File: src/rtl/destuff_extract.sv
// Receive-side stuff removal: regenerates the (j*cm) mod pm < cm slot pattern and forwards only data slots.
// Optional DESTUFF_CHECK_EN adds truncated-frame, overrun and sof/slot-collision error detection.
module destuff_extract #(
  parameter int MPT_W  = 8,
  parameter int DATA_W = 8
) (
  input  logic              clk,
  input  logic              rst_n,
  input  logic [MPT_W-1:0]  pm,
  input  logic [MPT_W-1:0]  cm,
  input  logic              sof,
  input  logic              valid_in,
  input  logic [DATA_W-1:0] slot_in,
  output logic [DATA_W-1:0] data_out,
  output logic              data_valid,
  output logic              last_out,
  output logic              ds_out,
  output logic              frame_done,
  output logic              err
);

  typedef enum logic {IDLE, ACTIVE} state_t;

  state_t           state_q;
  logic [MPT_W-1:0] pm_q, cm_q, acc_q, cnt_q;
  logic [MPT_W:0]   sum;
  logic [MPT_W-1:0] nxt;
  logic             ds, last, bad_cfg, sof_err;
`ifdef DESTUFF_CHECK_EN
  logic             done_q;
`endif

  // acc < pm and cm <= pm, so a single conditional subtract keeps acc in range
  always_comb begin
    sum     = {1'b0, acc_q} + {1'b0, cm_q};
    nxt     = (sum >= {1'b0, pm_q}) ? MPT_W'(sum - {1'b0, pm_q}) : sum[MPT_W-1:0];
    ds      = (nxt < cm_q);
    last    = (({1'b0, cnt_q} + (MPT_W+1)'(1)) == {1'b0, pm_q});
    bad_cfg = (pm < MPT_W'(2)) || (cm == '0) || (cm > pm);
`ifdef DESTUFF_CHECK_EN
    sof_err = bad_cfg || ((state_q == ACTIVE) && (cnt_q != '0)) || valid_in;
`else
    sof_err = bad_cfg;
`endif
  end

  always_ff @(posedge clk or negedge rst_n) begin
    if (!rst_n) begin
      state_q    <= IDLE;
      pm_q       <= '0;
      cm_q       <= '0;
      acc_q      <= '0;
      cnt_q      <= '0;
      data_out   <= '0;
      data_valid <= 1'b0;
      last_out   <= 1'b0;
      ds_out     <= 1'b0;
      frame_done <= 1'b0;
      err        <= 1'b0;
`ifdef DESTUFF_CHECK_EN
      done_q     <= 1'b0;
`endif
    end else begin
      data_valid <= 1'b0;
      last_out   <= 1'b0;
      frame_done <= 1'b0;
      if (sof) begin
        pm_q    <= pm;
        cm_q    <= cm;
        acc_q   <= '0;
        cnt_q   <= '0;
        err     <= sof_err;
        state_q <= bad_cfg ? IDLE : ACTIVE;
`ifdef DESTUFF_CHECK_EN
        done_q  <= 1'b0;
`endif
      end else if (state_q == ACTIVE && valid_in) begin
        acc_q  <= nxt;
        cnt_q  <= cnt_q + MPT_W'(1);
        ds_out <= ds;
        if (ds) begin
          data_out   <= slot_in;
          data_valid <= 1'b1;
        end
        if (last) begin
          last_out   <= 1'b1;
          frame_done <= 1'b1;
          state_q    <= IDLE;
`ifdef DESTUFF_CHECK_EN
          done_q     <= 1'b1;
`endif
        end
      end
`ifdef DESTUFF_CHECK_EN
      else if (state_q == IDLE && valid_in && done_q) begin
        err <= 1'b1;
      end
`endif
    end
  end

endmodule

File: config.mk
export PLATFORM = asap7
export DESIGN_NAME = destuff_extract
export DESIGN_NICKNAME = d
export VERILOG_FILES = /design/src/rtl/destuff_extract.sv
export SDC_FILE = /design/constraint.sdc
export NUM_CORES = 1
export LEC_CHECK = 0
export BUFFER_PORTS_ARGS = -buffer_cell BUFx2_ASAP7_75t_R
export CORE_ASPECT_RATIO = 1.4
export CORE_UTILIZATION = 42
export CORNER = WC
export DETAILED_ROUTE_END_ITERATION = 8
export PLACE_DENSITY = 0.69
export SYNTH_ARGS = -nofsm -noshare
export SYNTH_HDL_FRONTEND = slang
export SYNTH_SLANG_ARGS = --single-unit
export TNS_END_PERCENT = 50
File: constraint.sdc
# times in ps, capacitances in fF
create_clock -name clk -period 910 [get_ports clk]
set_input_delay 45.5 -clock clk [delete_from_list [all_inputs] [get_ports clk]]
set_output_delay 45.5 -clock clk [all_outputs]
set_load 5 [all_outputs]
==> results of run 1 <==
## cell usage in the layout (no fill, tap or decap), drive strengths merged, types with 9 or more instances in the layout
cell type and instances:
AND2 31, AND3 18, AO21 35, BUF 79, DFFASRHQN 45, INV 47
MAJ 15, NAND2 14, NOR2 12, OA21 11, OAI21 12, OR2 9
OR3 20, OR4 9, TIEHI 45, XNOR2 30, XOR2 13
## state kept, by name, indices dropped and copies added, names as in the netlist
signal      flops
cnt_q           8
pm_q            8
cm_q            8
frame_done      1
acc_q           8
state_q         1
ds_out          1
err             1
data_out        8
data_valid      1
## final cells by class
| cell class | count | area [µm²] |
|---|---|---|
| tie cells | 45 | 1.97 |
| inverters | 45 | 1.98 |
| repair buffers | 74 | 5.51 |
| multi-input cells | 281 | 32.8 |
| clock buffers | 5 | 0.510 |
| flip-flops and latches | 45 | 17.1 |
| clock inverters | 3 | 0.510 |
| fillers | 676 | 62.5 |
| well taps | 98 | 2.86 |
## metrics by stage
stage / instances / TNS, ps
floorplan: 435 / -189
global placement: 575 / 0
CTS: 590 / 0
detailed placement: 575 / 0
finish: 596 / 0
global route: 596 / -150
## logic make-up (layout without fill, tap and decap cells)
group | Yosys count | count (layout) | share of synthesized area
and+or+nand+nor | 123 | 123 | 0.217
AOI/OAI and AO/OA | 96 | 96 | 0.212
buffers and inverters | 64 | 127 | 0.0697
DFF | 45 | 45 | 0.319
xor gates and xnor gates | 43 | 43 | 0.130
adders and majority gates | 19 | 19 | 0.0520
other | 1 | 45 | 0.000817
## worst max-delay path by stage
stage	start	endpoint	depth (start not counted)
finish	cm_q[0]$_DFFE_PN0P_	data_out[7]$_DFFE_PN0P_	18
global route	cm_q[0]$_DFFE_PN0P_	data_out[1]$_DFFE_PN0P_	17
CTS	acc_q[0]$_DFFE_PN0P_	data_out[7]$_DFFE_PN0P_	18
detailed placement	acc_q[0]$_DFFE_PN0P_	data_out[7]$_DFFE_PN0P_	17
global placement	cm_q[0]$_DFFE_PN0P_	data_out[2]$_DFFE_PN0P_	17
floorplan	acc_q[0]$_DFFE_PN0P_	data_out[0]$_DFFE_PN0P_	18
## power groups by stage
stage	logic (W)	registers [W]	clock network, W
after floorplan	0.000119	0.0000515	0
after global placement	0.000137	0.0000536	0
after detailed placement	0.000138	0.0000538	0
after CTS	0.000139	0.0000527	0.0000274
after global routing	0.000149	0.0000532	0.0000285
final	0.000143	0.0000526	0.0000266
## worst max-delay path, delay by kind of cell (launching register included)
family                   cells  cell delay (ps)
AO/OA/AOI/OAI                5              242
XOR/XNOR                     2               98
adder cells (fa/ha/maj)      5              227
buffers and inverters        3              119
flip-flops                   1              104
AND/OR/NAND/NOR              3              110
## metal layers
metal,track usage,wire length (µm),up-vias
M1,-,-,1490
M2,0.150,385,2148
M3,0.170,589,178
M4,0.0186,74,22
M5,0.0224,31,0
M6,0,0,0
M7,0,0,-
## repair_timing
action	CTS	global route
setup buffers	1	4
pin swaps	3	15
setup endpoints to repair	8	9
hold buffers	6	2
resized for setup	1	6
endpoints found under the hold margin	19	2
==> impl_results.md, run 1 <==
- Status: complete, no violations
- Cells after Synth: 391
- Fin nets: between 500 and 600
- Largest net degree at the start of global routing: 31
- CTS Buf Count: 5
- I/O Pins: between 40 and 50
- # setup viols final: 0
- Starting Density: 0.426
- Number of global-route vias before repair: around 3,600
- Row count: 49
- Reg-to-Reg End: data_out[7]$_DFFE_PN0P_
- Critical Path Source Type: flop
- Drt total wl: 1.08 mm
- R2R depth: 18
- Cell mode on critical path: MAJx2
- Routed len/inst: 1.81 µm
- ANT cells: 0
- Clk pwr share: 0.120
- CP peak stage delay: 104 ps
- Combinational share of power: 0.643
- Clk slew on worst S/H paths: around 46 ps
- Final hold vios: 0
- Total Power: between 0.0002 and 0.00025 W
- Worst Hold Slack: around 2 ps
- PortBufs: 40
- Clock Skew: between 7 and 8 ps
- GRT Overall Usage: 0.0750
- CTS max path bufs: 2
- Placeable Area: around 130 µm²
- VDD IR max: 1.12 mV
- Leakage: ~600 nW
- Synth Flop Type: DFFASRHQNx1
- GP Congestion: 0.584
- Asr flop ratio synth: 1.00
- WP data arrival: between 900 and 1000 ps
- Overflow left after global routing: 0
- Synth Register Bits: between 40 and 50
- Worst-margin pin slew: a little over 200 ps
- MaxCap Viol Count: 0
- Top-count cell post-synth: DFFASRHQNx1
- Worst Hold Class: in2reg
- Sw Ratio: 0.430
- Largest cells by area after synthesis: DFFASRHQNx1 32%, XNOR2x2 7.8%, AND2x2 4.9%
- Tcrit/Tclk final: 0.991
- Power Density: 3510 nW/µm²
- Min setup slack post-route: 7.96 ps
- Iter 0 DRT Violations: 58
- Max Freq: ~1.1 GHz
- Hold Path Origin: slot_in[0]
- Post-route ant nets: 0
- Cell internal pwr: approximately 0.00013 W
- Die Ht: approximately 15 µm
- Sequential share of power: 0.237
- Post-layout util: 0.503
- Cell area after layout: about 63 µm²
- Max-slew headroom: 0.365
- Hold path depth: 3
- Post-synthesis sequential area ratio: 0.319
- Die X-Extent: 11.5 µm
- Crit. End Element: flop
- Net Sw Power: approximately 0.000096 W
- Most common library cells after synthesis: 45 x DFFASRHQNx1, 44 x INVx1, 30 x AND2x2
- DRC viols: 0
- Post-place setup slack: slightly below 0.08 ps
- TritonRoute pass-1 iters: 2
- Placed cell area: between 60 and 70 µm²
- YS warnings: 1
- Share of cells above drive strength 1: 0.440
- H-tree depth: 2
- Slew Limit Fails: 0
- RSZ-0062 raised after global routing: yes
- CP Class: reg2reg
- Total Die Area: about 180 µm²
- Worst hold endpoint: data_out[0]$_DFFE_PN0P_
- Syn_area_per_cell: roughly 0.14 µm²
- Hpwl dp: a little under 900 µm
- CP Cell Sequence: NOR2x1 -> FAx1 -> BUFx3 -> MAJx2 -> MAJx2 -> OA21x2 -> XOR2x2 -> XNOR2x1 -> OA31x2 -> MAJx2 -> AOI211x1 -> BUFx3 -> OR3x1 -> MAJx2 -> OA211x2 -> BUFx4f -> AND3x1 -> AO21x2
- Sink Count: 45
- Vias: between 3,000 and 4,000
- Synth Cell Area: around 54 µm²
- Root Driver: BUFx4
- Slowest cell on crit path: DFFASRHQNx1
- Max FO, Critical Path: 8
- Synth top area share: 0.319
- First-pass GRT wire length: ~1.7 mm
- Worst-Skew Late Latency: around 87 ps
- Reg-to-Reg Start: cm_q[0]$_DFFE_PN0P_
- Count of different cell masters after synthesis: 48
- Synth area leader: DFFASRHQNx1
- Crit path required time: ~990 ps
- Reg-to-reg slack, setup: around 8 ps
- Tmin final: approximately 900 ps
- Synthesis-to-finish area growth: 18.1%
- TritonCTS clock tree: done
- Vias per inst: between 6 and 7
No activity file was read; power rests on OpenSTA's default activity.
==> inputs of run 2 (changes only) <==
--- a/config.mk
+++ b/config.mk
@@ -9,6 +9,7 @@
 export CORE_ASPECT_RATIO = 1.4
 export CORE_UTILIZATION = 42
 export CORNER = WC
+export CTS_CLUSTER_DIAMETER = 10
 export DETAILED_ROUTE_END_ITERATION = 8
 export PLACE_DENSITY = 0.69
 export SYNTH_ARGS = -nofsm -noshare
==> constraint.sdc (replaced) <==
# times in ps, capacitances in fF
create_clock -name clk -period 910 [get_ports clk]
set_input_delay 91 -clock clk [delete_from_list [all_inputs] [get_ports clk]]
set_output_delay 91 -clock clk [all_outputs]
set_load 5 [all_outputs]
==> impl_results.md, run 2 (synthesis results as in run 1) <==
- Placed cell area: 61.0 µm² (unchanged)
- Most Used Layer, Global Route: M3
- Drt total wl: 1.07 mm (-0.65%)
- TritonCTS clock tree: done
- Leakage: 597 nW (-1.2%)
- Final hold vios: 0 (unchanged)
- Worst Hold Class: in2async
- ANT cells: 0 (unchanged)
- Min setup slack post-route: 4.69 ps (-3.27 ps)
- MaxCap Viol Count: 0 (unchanged)
- Die X-Extent: 11.5 µm (unchanged)
- Placeable Area: 126 µm² (unchanged)
- Worst-margin pin slew: 203 ps (+0.165 ps)
- Worst-Skew Late Latency: 86 ps (about the same)
- VDD IR max: 1.12 mV (-0.18%)
- Max-slew headroom: 0.364 (-0.000514)
- CTS Hold Bufs: 0 (-6)
- GRT Overall Usage: 0.0746 (-0.000438)
- Sequential Area: 17.1 µm² (unchanged)
- First-pass GRT wire length: 1.70 mm (-0.70%)
- I/O Pins: 41 (unchanged)
- Slowest cell on crit path: DFFASRHQNx1
- Max Freq: 1.10 GHz (-0.36%)
- Root Driver: BUFx4
- Routed len/inst: 1.82 µm (+0.70%)
- Most common cell after layout, fill and taps aside: BUFx2
- Total Die Area: 177 µm² (unchanged)
- Commonest non-fill, non-tap cells in the layout: 60 x BUFx2, 45 x DFFASRHQNx1, 45 x TIEHIx1
- Iter 0 DRT Violations: 59 (+1.7%)
- CTS Buf Count: 5 (unchanged)
- H-tree depth: 2 (unchanged)
- CP Class: reg2reg
- Die Ht: 15.4 µm (unchanged)
- Vias: 3,826 (-0.31%)
- RSZ-0062 raised after global routing: yes
- CP Cell Sequence: NOR2x1 -> FAx1 -> BUFx3 -> MAJx2 -> MAJx2 -> OA21x2 -> XOR2x2 -> XNOR2x1 -> OA31x2 -> MAJx2 -> AOI211x1 -> BUFx3 -> OR3x1 -> MAJx2 -> OA211x2 -> BUFx4f -> AND3x1 -> AO21x2
- WP data arrival: 989 ps (+2 ps)
- Share of cells above drive strength 1: 0.431 (-0.00915)
- Worst Hold Slack: 7.77 ps (+5.81 ps)
- Sink Count: 45 (unchanged)
- Slew Limit Fails: 0 (unchanged)
- Post-route ant nets: 0 (unchanged)
- Status: complete, no violations
- Overflow left after global routing: 0 (unchanged)
- PortBufs: 40 (unchanged)
- Cell area after layout: 62.7 µm² (-0.92%)
- CTS max path bufs: 2 (unchanged)
- Crit path required time: 994 ps (about the same)
- Worst path bufs/invs: 3 (unchanged)
- Clock Skew: 7.06 ps (-0.564 ps)
- Post-place setup slack: 0.0773 ps (unchanged)
- Max FO, Critical Path: 8 (unchanged)
- Cell mode on critical path: MAJx2
- Dpl cells: 575 (unchanged)
- Fill count: 675 (-0.15%)
- Tcrit/Tclk final: 0.995 (+0.00360)
- Critical Path Source Type: flop
- Fin nets: 521 (-1.5%)
- Crit. End Element: flop
- Footprint of the multi-input gates: 32.8 µm² (unchanged)
- Tmin final: 905 ps (+3.27 ps)
- Row count: 49 (unchanged)
- Largest net degree at the start of global routing: 31 (unchanged)
- DRC viols: 0 (unchanged)
- Power Density: 3540 nW/µm² (+0.75%)
- Synthesis-to-finish area growth: 17.0%
- TritonRoute pass-1 iters: 2 (unchanged)
- Starting Density: 0.426 (unchanged)
- CP peak stage delay: 104 ps (about the same)
- Number of global-route vias before repair: 3,585 (-0.83%)
- Top delay family on crit path: compound AO/OA/AOI/OAI gates
- Hpwl dp: 879 µm (unchanged)
- # setup viols final: 0 (unchanged)
- Vias per inst: 6.51 (+1.0%)
- Cell Count, Final, Fillers Out: 588 (-1.3%)
- M3 Resource Use GR: 0.168 (-0.00173)
- GP Congestion: 0.584 (unchanged)
- M4 Resource Use GR: 0.0193 (+0.000672)
- Clk slew on worst S/H paths: 45 ps (about the same)
- M2 usage: 0.149 (-0.000827)
==> run 2: cell types whose count changed in the layout (fill, tap and decap cells not counted) <==
cell and delta:
BUFx2 -8
==> run 2: through the flow <==
stage / utilization / power, W / TNS, ps
floorplan: - / 0.000170 / -189
global placement: 0.485 / 0.000191 / 0
detailed placement: 0.485 / 0.000192 / 0
CTS: 0.494 / 0.000219 / 0
global route: 0.498 / 0.000230 / -150
finish: 0.498 / 0.000222 / 0
==> run 2: routing by layer <==
layer | wire length [µm] | vias to the layer above
M3 | 585 | 201
M5 | 31 | 0
M4 | 77 | 22
M6 | 0 | 0
M1 | - | 1474
M7 | 0 | -
M2 | 377 | 2129
==> run 2: path summary, 6_finish.rpt <==
check / startpoint / endpoint / slack, ps / depth (start not counted)
worst max-delay path: cm_q[0]$_DFFE_PN0P_ / data_out[7]$_DFFE_PN0P_ / 5 / 18
worst min-delay path: rst_n / data_out[7]$_DFFE_PN0P_ / 8 / 1
worst max register to register: cm_q[0]$_DFFE_PN0P_ / data_out[7]$_DFFE_PN0P_ / 5 / 18
worst min register to register: ds_out$_DFFE_PN0P_ / ds_out$_DFFE_PN0P_ / 82 / 1
max in group asynchronous: rst_n / cm_q[7]$_DFFE_PN0P_ / 728 / 2
min in group clk: pm[4] / pm_q[4]$_DFFE_PN0P_ / 35 / 2
==> run 2: timing repair <==
action                                 4_1_cts  5_1_grt
pin swaps                                    3       15
endpoints found under the hold margin        0        0
setup buffers                                1        4
setup endpoints to repair                    8        9
cloned                                       0        0
resized for setup                            1        6
==> run 2: where the power goes <==
group          leakage (nW)  internal [W]  switching, W   total, W
Combinational           487     0.0000706     0.0000714   0.000142
Sequential             97.2     0.0000454    0.00000717  0.0000527
Clock                  13.3    0.00000954     0.0000169  0.0000265
==> run 2: cell type report <==
cell class,count,share of cell area
Clock inverter,3,0.00814
Tie cell,45,0.0314
Sequential cell,45,0.272
Timing Repair Buffer,66,0.0786
Clock buffer,5,0.00814
Multi-Input combinational cell,281,0.524
Tap cell,98,0.0456
Inverter,45,0.0316
==> run 2: worst register-to-register path, stage by stage, from the launching register on <==
cell and delay, ps:
DFFASRHQNx1 104, NOR2x1 35, FAx1 39, BUFx3 40
MAJx2 42, MAJx2 48, OA21x2 50, XOR2x2 62
XNOR2x1 38, OA31x2 61, MAJx2 55, AOI211x1 38
BUFx3 40, OR3x1 48, MAJx2 43, OA211x2 58
BUFx4f 39, AND3x1 29, AO21x2 37
==> inputs of run 3 (changes only) <==
--- a/config.mk
+++ b/config.mk
@@ -6,7 +6,7 @@
 export NUM_CORES = 1
 export LEC_CHECK = 0
 export BUFFER_PORTS_ARGS = -buffer_cell BUFx2_ASAP7_75t_R
-export CORE_ASPECT_RATIO = 1.4
+export CORE_ASPECT_RATIO = 2
 export CORE_UTILIZATION = 42
 export CORNER = WC
 export CTS_CLUSTER_DIAMETER = 10
==> impl_results.md, run 3 (synthesis results as in run 1) <==
- Status: finished with violations
- Failing checks: negative setup slack
- Die X-Extent: 9.98 µm (-14%)
- Most common cell after layout, fill and taps aside: BUFx2
- Slowest cell on crit path: DFFASRHQNx1
- Routed len/inst: 1.84 µm (+1.0%)
- DRC viols: 0 (unchanged)
- CP peak stage delay: 97 ps (-7 ps)
- Tmin final: 911 ps (+5.50 ps)
- Cell Count, Final, Fillers Out: 601 (+2.2%)
- CTS max path bufs: 2 (unchanged)
- TritonCTS clock tree: done
- Die Ht: 18.0 µm (+17%)
- Leakage: 591 nW (-1.1%)
- Drt total wl: 1.11 mm (+3.3%)
- Worst Hold Class: in2async
- PortBufs: 40 (unchanged)
- WP data arrival: 993 ps (+3 ps)
- Crit path required time: 992 ps (-2 ps)
- Clk slew on worst S/H paths: 46 ps (about the same)
- Dpl cells: 589 (+2.4%)
- CP Class: reg2reg
- Vias: 3,783 (-1.1%)
- Top Layer Used: M5
- First-pass GRT wire length: 1.75 mm (+2.6%)
- Cell mode on critical path: FAx1
- GRT Overall Usage: 0.0773 (+0.00271)
- Vias per inst: 6.29 (-3.3%)
- Placeable Area: 124 µm² (-1.1%)
- Power Density: 3530 nW/µm² (-0.32%)
- # setup viols final: 4 (+4)
- Min setup slack post-route: -0.810 ps (-5.50 ps)
- Worst-margin pin slew: 198 ps (-5.48 ps)
- Tcrit/Tclk final: 1.00 (+0.00604)
- Detail Route M4 WL: 66 µm (-14%)
- Commonest non-fill, non-tap cells in the layout: 59 x BUFx2, 45 x DFFASRHQNx1, 45 x TIEHIx1
- Post-route ant nets: 0 (unchanged)
- GP Congestion: 0.560 (-4.1%)
- Worst-Skew Late Latency: 87 ps (about the same)
- Final hold vios: 0 (unchanged)
- Reg-to-Reg Start: acc_q[0]$_DFFE_PN0P_
- MaxCap Viol Count: 0 (unchanged)
- Max-slew headroom: 0.381 (+0.0171)
- Total Neg Setup Slack: -2.03 ps (-2.03 ps)
- ANT cells: 0 (unchanged)
- Reg-to-Reg End: data_out[0]$_DFFE_PN0P_
- Share of cells above drive strength 1: 0.421 (-0.00999)
- Number of global-route vias before repair: 3,655 (+2.0%)
- Slew Limit Fails: 0 (unchanged)
- Root Driver: BUFx4
- Iter 0 DRT Violations: 101 (+71%)
- Max Freq: 1.10 GHz (-0.60%)
- Sink Count: 45 (unchanged)
- VDD IR max: 1.30 mV (+16%)
- RSZ-0062 raised after global routing: yes
- Total Power: 0.000220 W (-0.59%)
- H-tree depth: 2 (unchanged)
- I/O Pins: 41 (unchanged)
- Reg-to-reg slack, setup: -0.8 ps (-5 ps)
- Post-layout util: 0.503 (+0.00432)
- Cell area after layout: 62.5 µm² (-0.28%)
- Critical Path Start: acc_q[0]$_DFFE_PN0P_
- Footprint of the multi-input gates: 32.7 µm² (-0.44%)
- Fill count: 662 (-1.9%)
- Placed cell area: 61.3 µm² (+0.36%)
- R2R depth: 18 (unchanged)
- Row count: 58 (+18%)
- Clock Skew: 7.77 ps (+0.707 ps)
- Total Die Area: 179 µm² (+1.2%)
- Max FO, Critical Path: 8 (unchanged)
- Routed wl M3: 662 µm (+13%)
- CTS Buf Count: 5 (unchanged)
- Largest net degree at the start of global routing: 27 (-13%)
- Sequential Area: 17.1 µm² (unchanged)
- Fin nets: 516 (-0.96%)
- Critical Path Source Type: flop
- M2 WL: 343 µm (-9.0%)
- CP Cell Sequence: NOR2x1 -> FAx1 -> XNOR2x2 -> XOR2x2 -> INVx2 -> FAx1 -> INVx1 -> FAx1 -> MAJx2 -> MAJx2 -> XNOR2x2 -> AND3x4 -> OA21x2 -> OR4x1 -> OR4x1 -> BUFx3 -> AND3x1 -> AO21x2
- Hpwl dp: 914 µm (+4.0%)
- Synthesis-to-finish area growth: 16.7%
- Starting Density: 0.431 (+0.00489)
- CTS Hold Bufs: 0 (unchanged)
- TritonRoute pass-1 iters: 4 (+2)
- Overflow left after global routing: 0 (unchanged)
- Crit. End Element: flop
-- run 3: cell types whose count changed in the layout (fill, tap and decap cells not counted), sizes merged --
cell / previous run / this run
BUF: 71 / 67
CKINVDC: 1 / 0
-- run 3: worst max-delay path by stage --
stage / end / depth (start not counted)
after floorplan: data_out[0]$_DFFE_PN0P_ / 18
after detailed placement: data_out[6]$_DFFE_PN0P_ / 18
after CTS: data_out[0]$_DFFE_PN0P_ / 17
after global routing: data_out[0]$_DFFE_PN0P_ / 18
final: data_out[0]$_DFFE_PN0P_ / 18
after global placement: data_out[5]$_DFFE_PN0P_ / 17
-- run 3: per-stage QoR --
stage	worst slack (ps)	hold WS, ps
final	-0.810	14.1
after CTS	4.16	15.2
after detailed placement	-1.20	86.5
after floorplan	-23.6	62.8
after global placement	11.6	86.2
after global routing	-24.3	13.2
-- run 3: timing repair --
action                     4_1_cts  5_1_grt
resized for setup                0        2
setup endpoints to repair        8        8
setup buffers                    1        3
pin swaps                        1        5
-- run 3: critical path: cells and delay by family, from the launching register on --
kind                       cells  cell delay, ps
AOI/OAI and AO/OA              2              74
xor gates and xnor gates       3             181
adders and majority gates      5             223
buffers and inverters          3              93
DFF                            1              97
and+or+nand+nor                5             238
-- run 3: routing by layer --
layer | up-vias | track usage
M7 | - | 0
M6 | 0 | 0
M5 | 0 | 0.0279
M4 | 19 | 0.0185
M3 | 140 | 0.189
M2 | 2160 | 0.134
M1 | 1464 | -
-- run 3: layout make-up --
type                            count  area share
Tie cell                           45      0.0315
Timing Repair Buffer               61      0.0716
Clock inverter                      2     0.00327
Sequential cell                    45       0.273
Tap cell                          116      0.0541
Inverter                           45      0.0317
Clock buffer                        6      0.0114
Multi-Input combinational cell    281       0.523
-- run 3: where the power goes --
part / internal (W) / switching (W) / total [W]
Sequential: 0.0000454 / 0.00000682 / 0.0000523
Clock: 0.0000125 / 0.0000164 / 0.0000289
Combinational: 0.0000677 / 0.0000709 / 0.000139
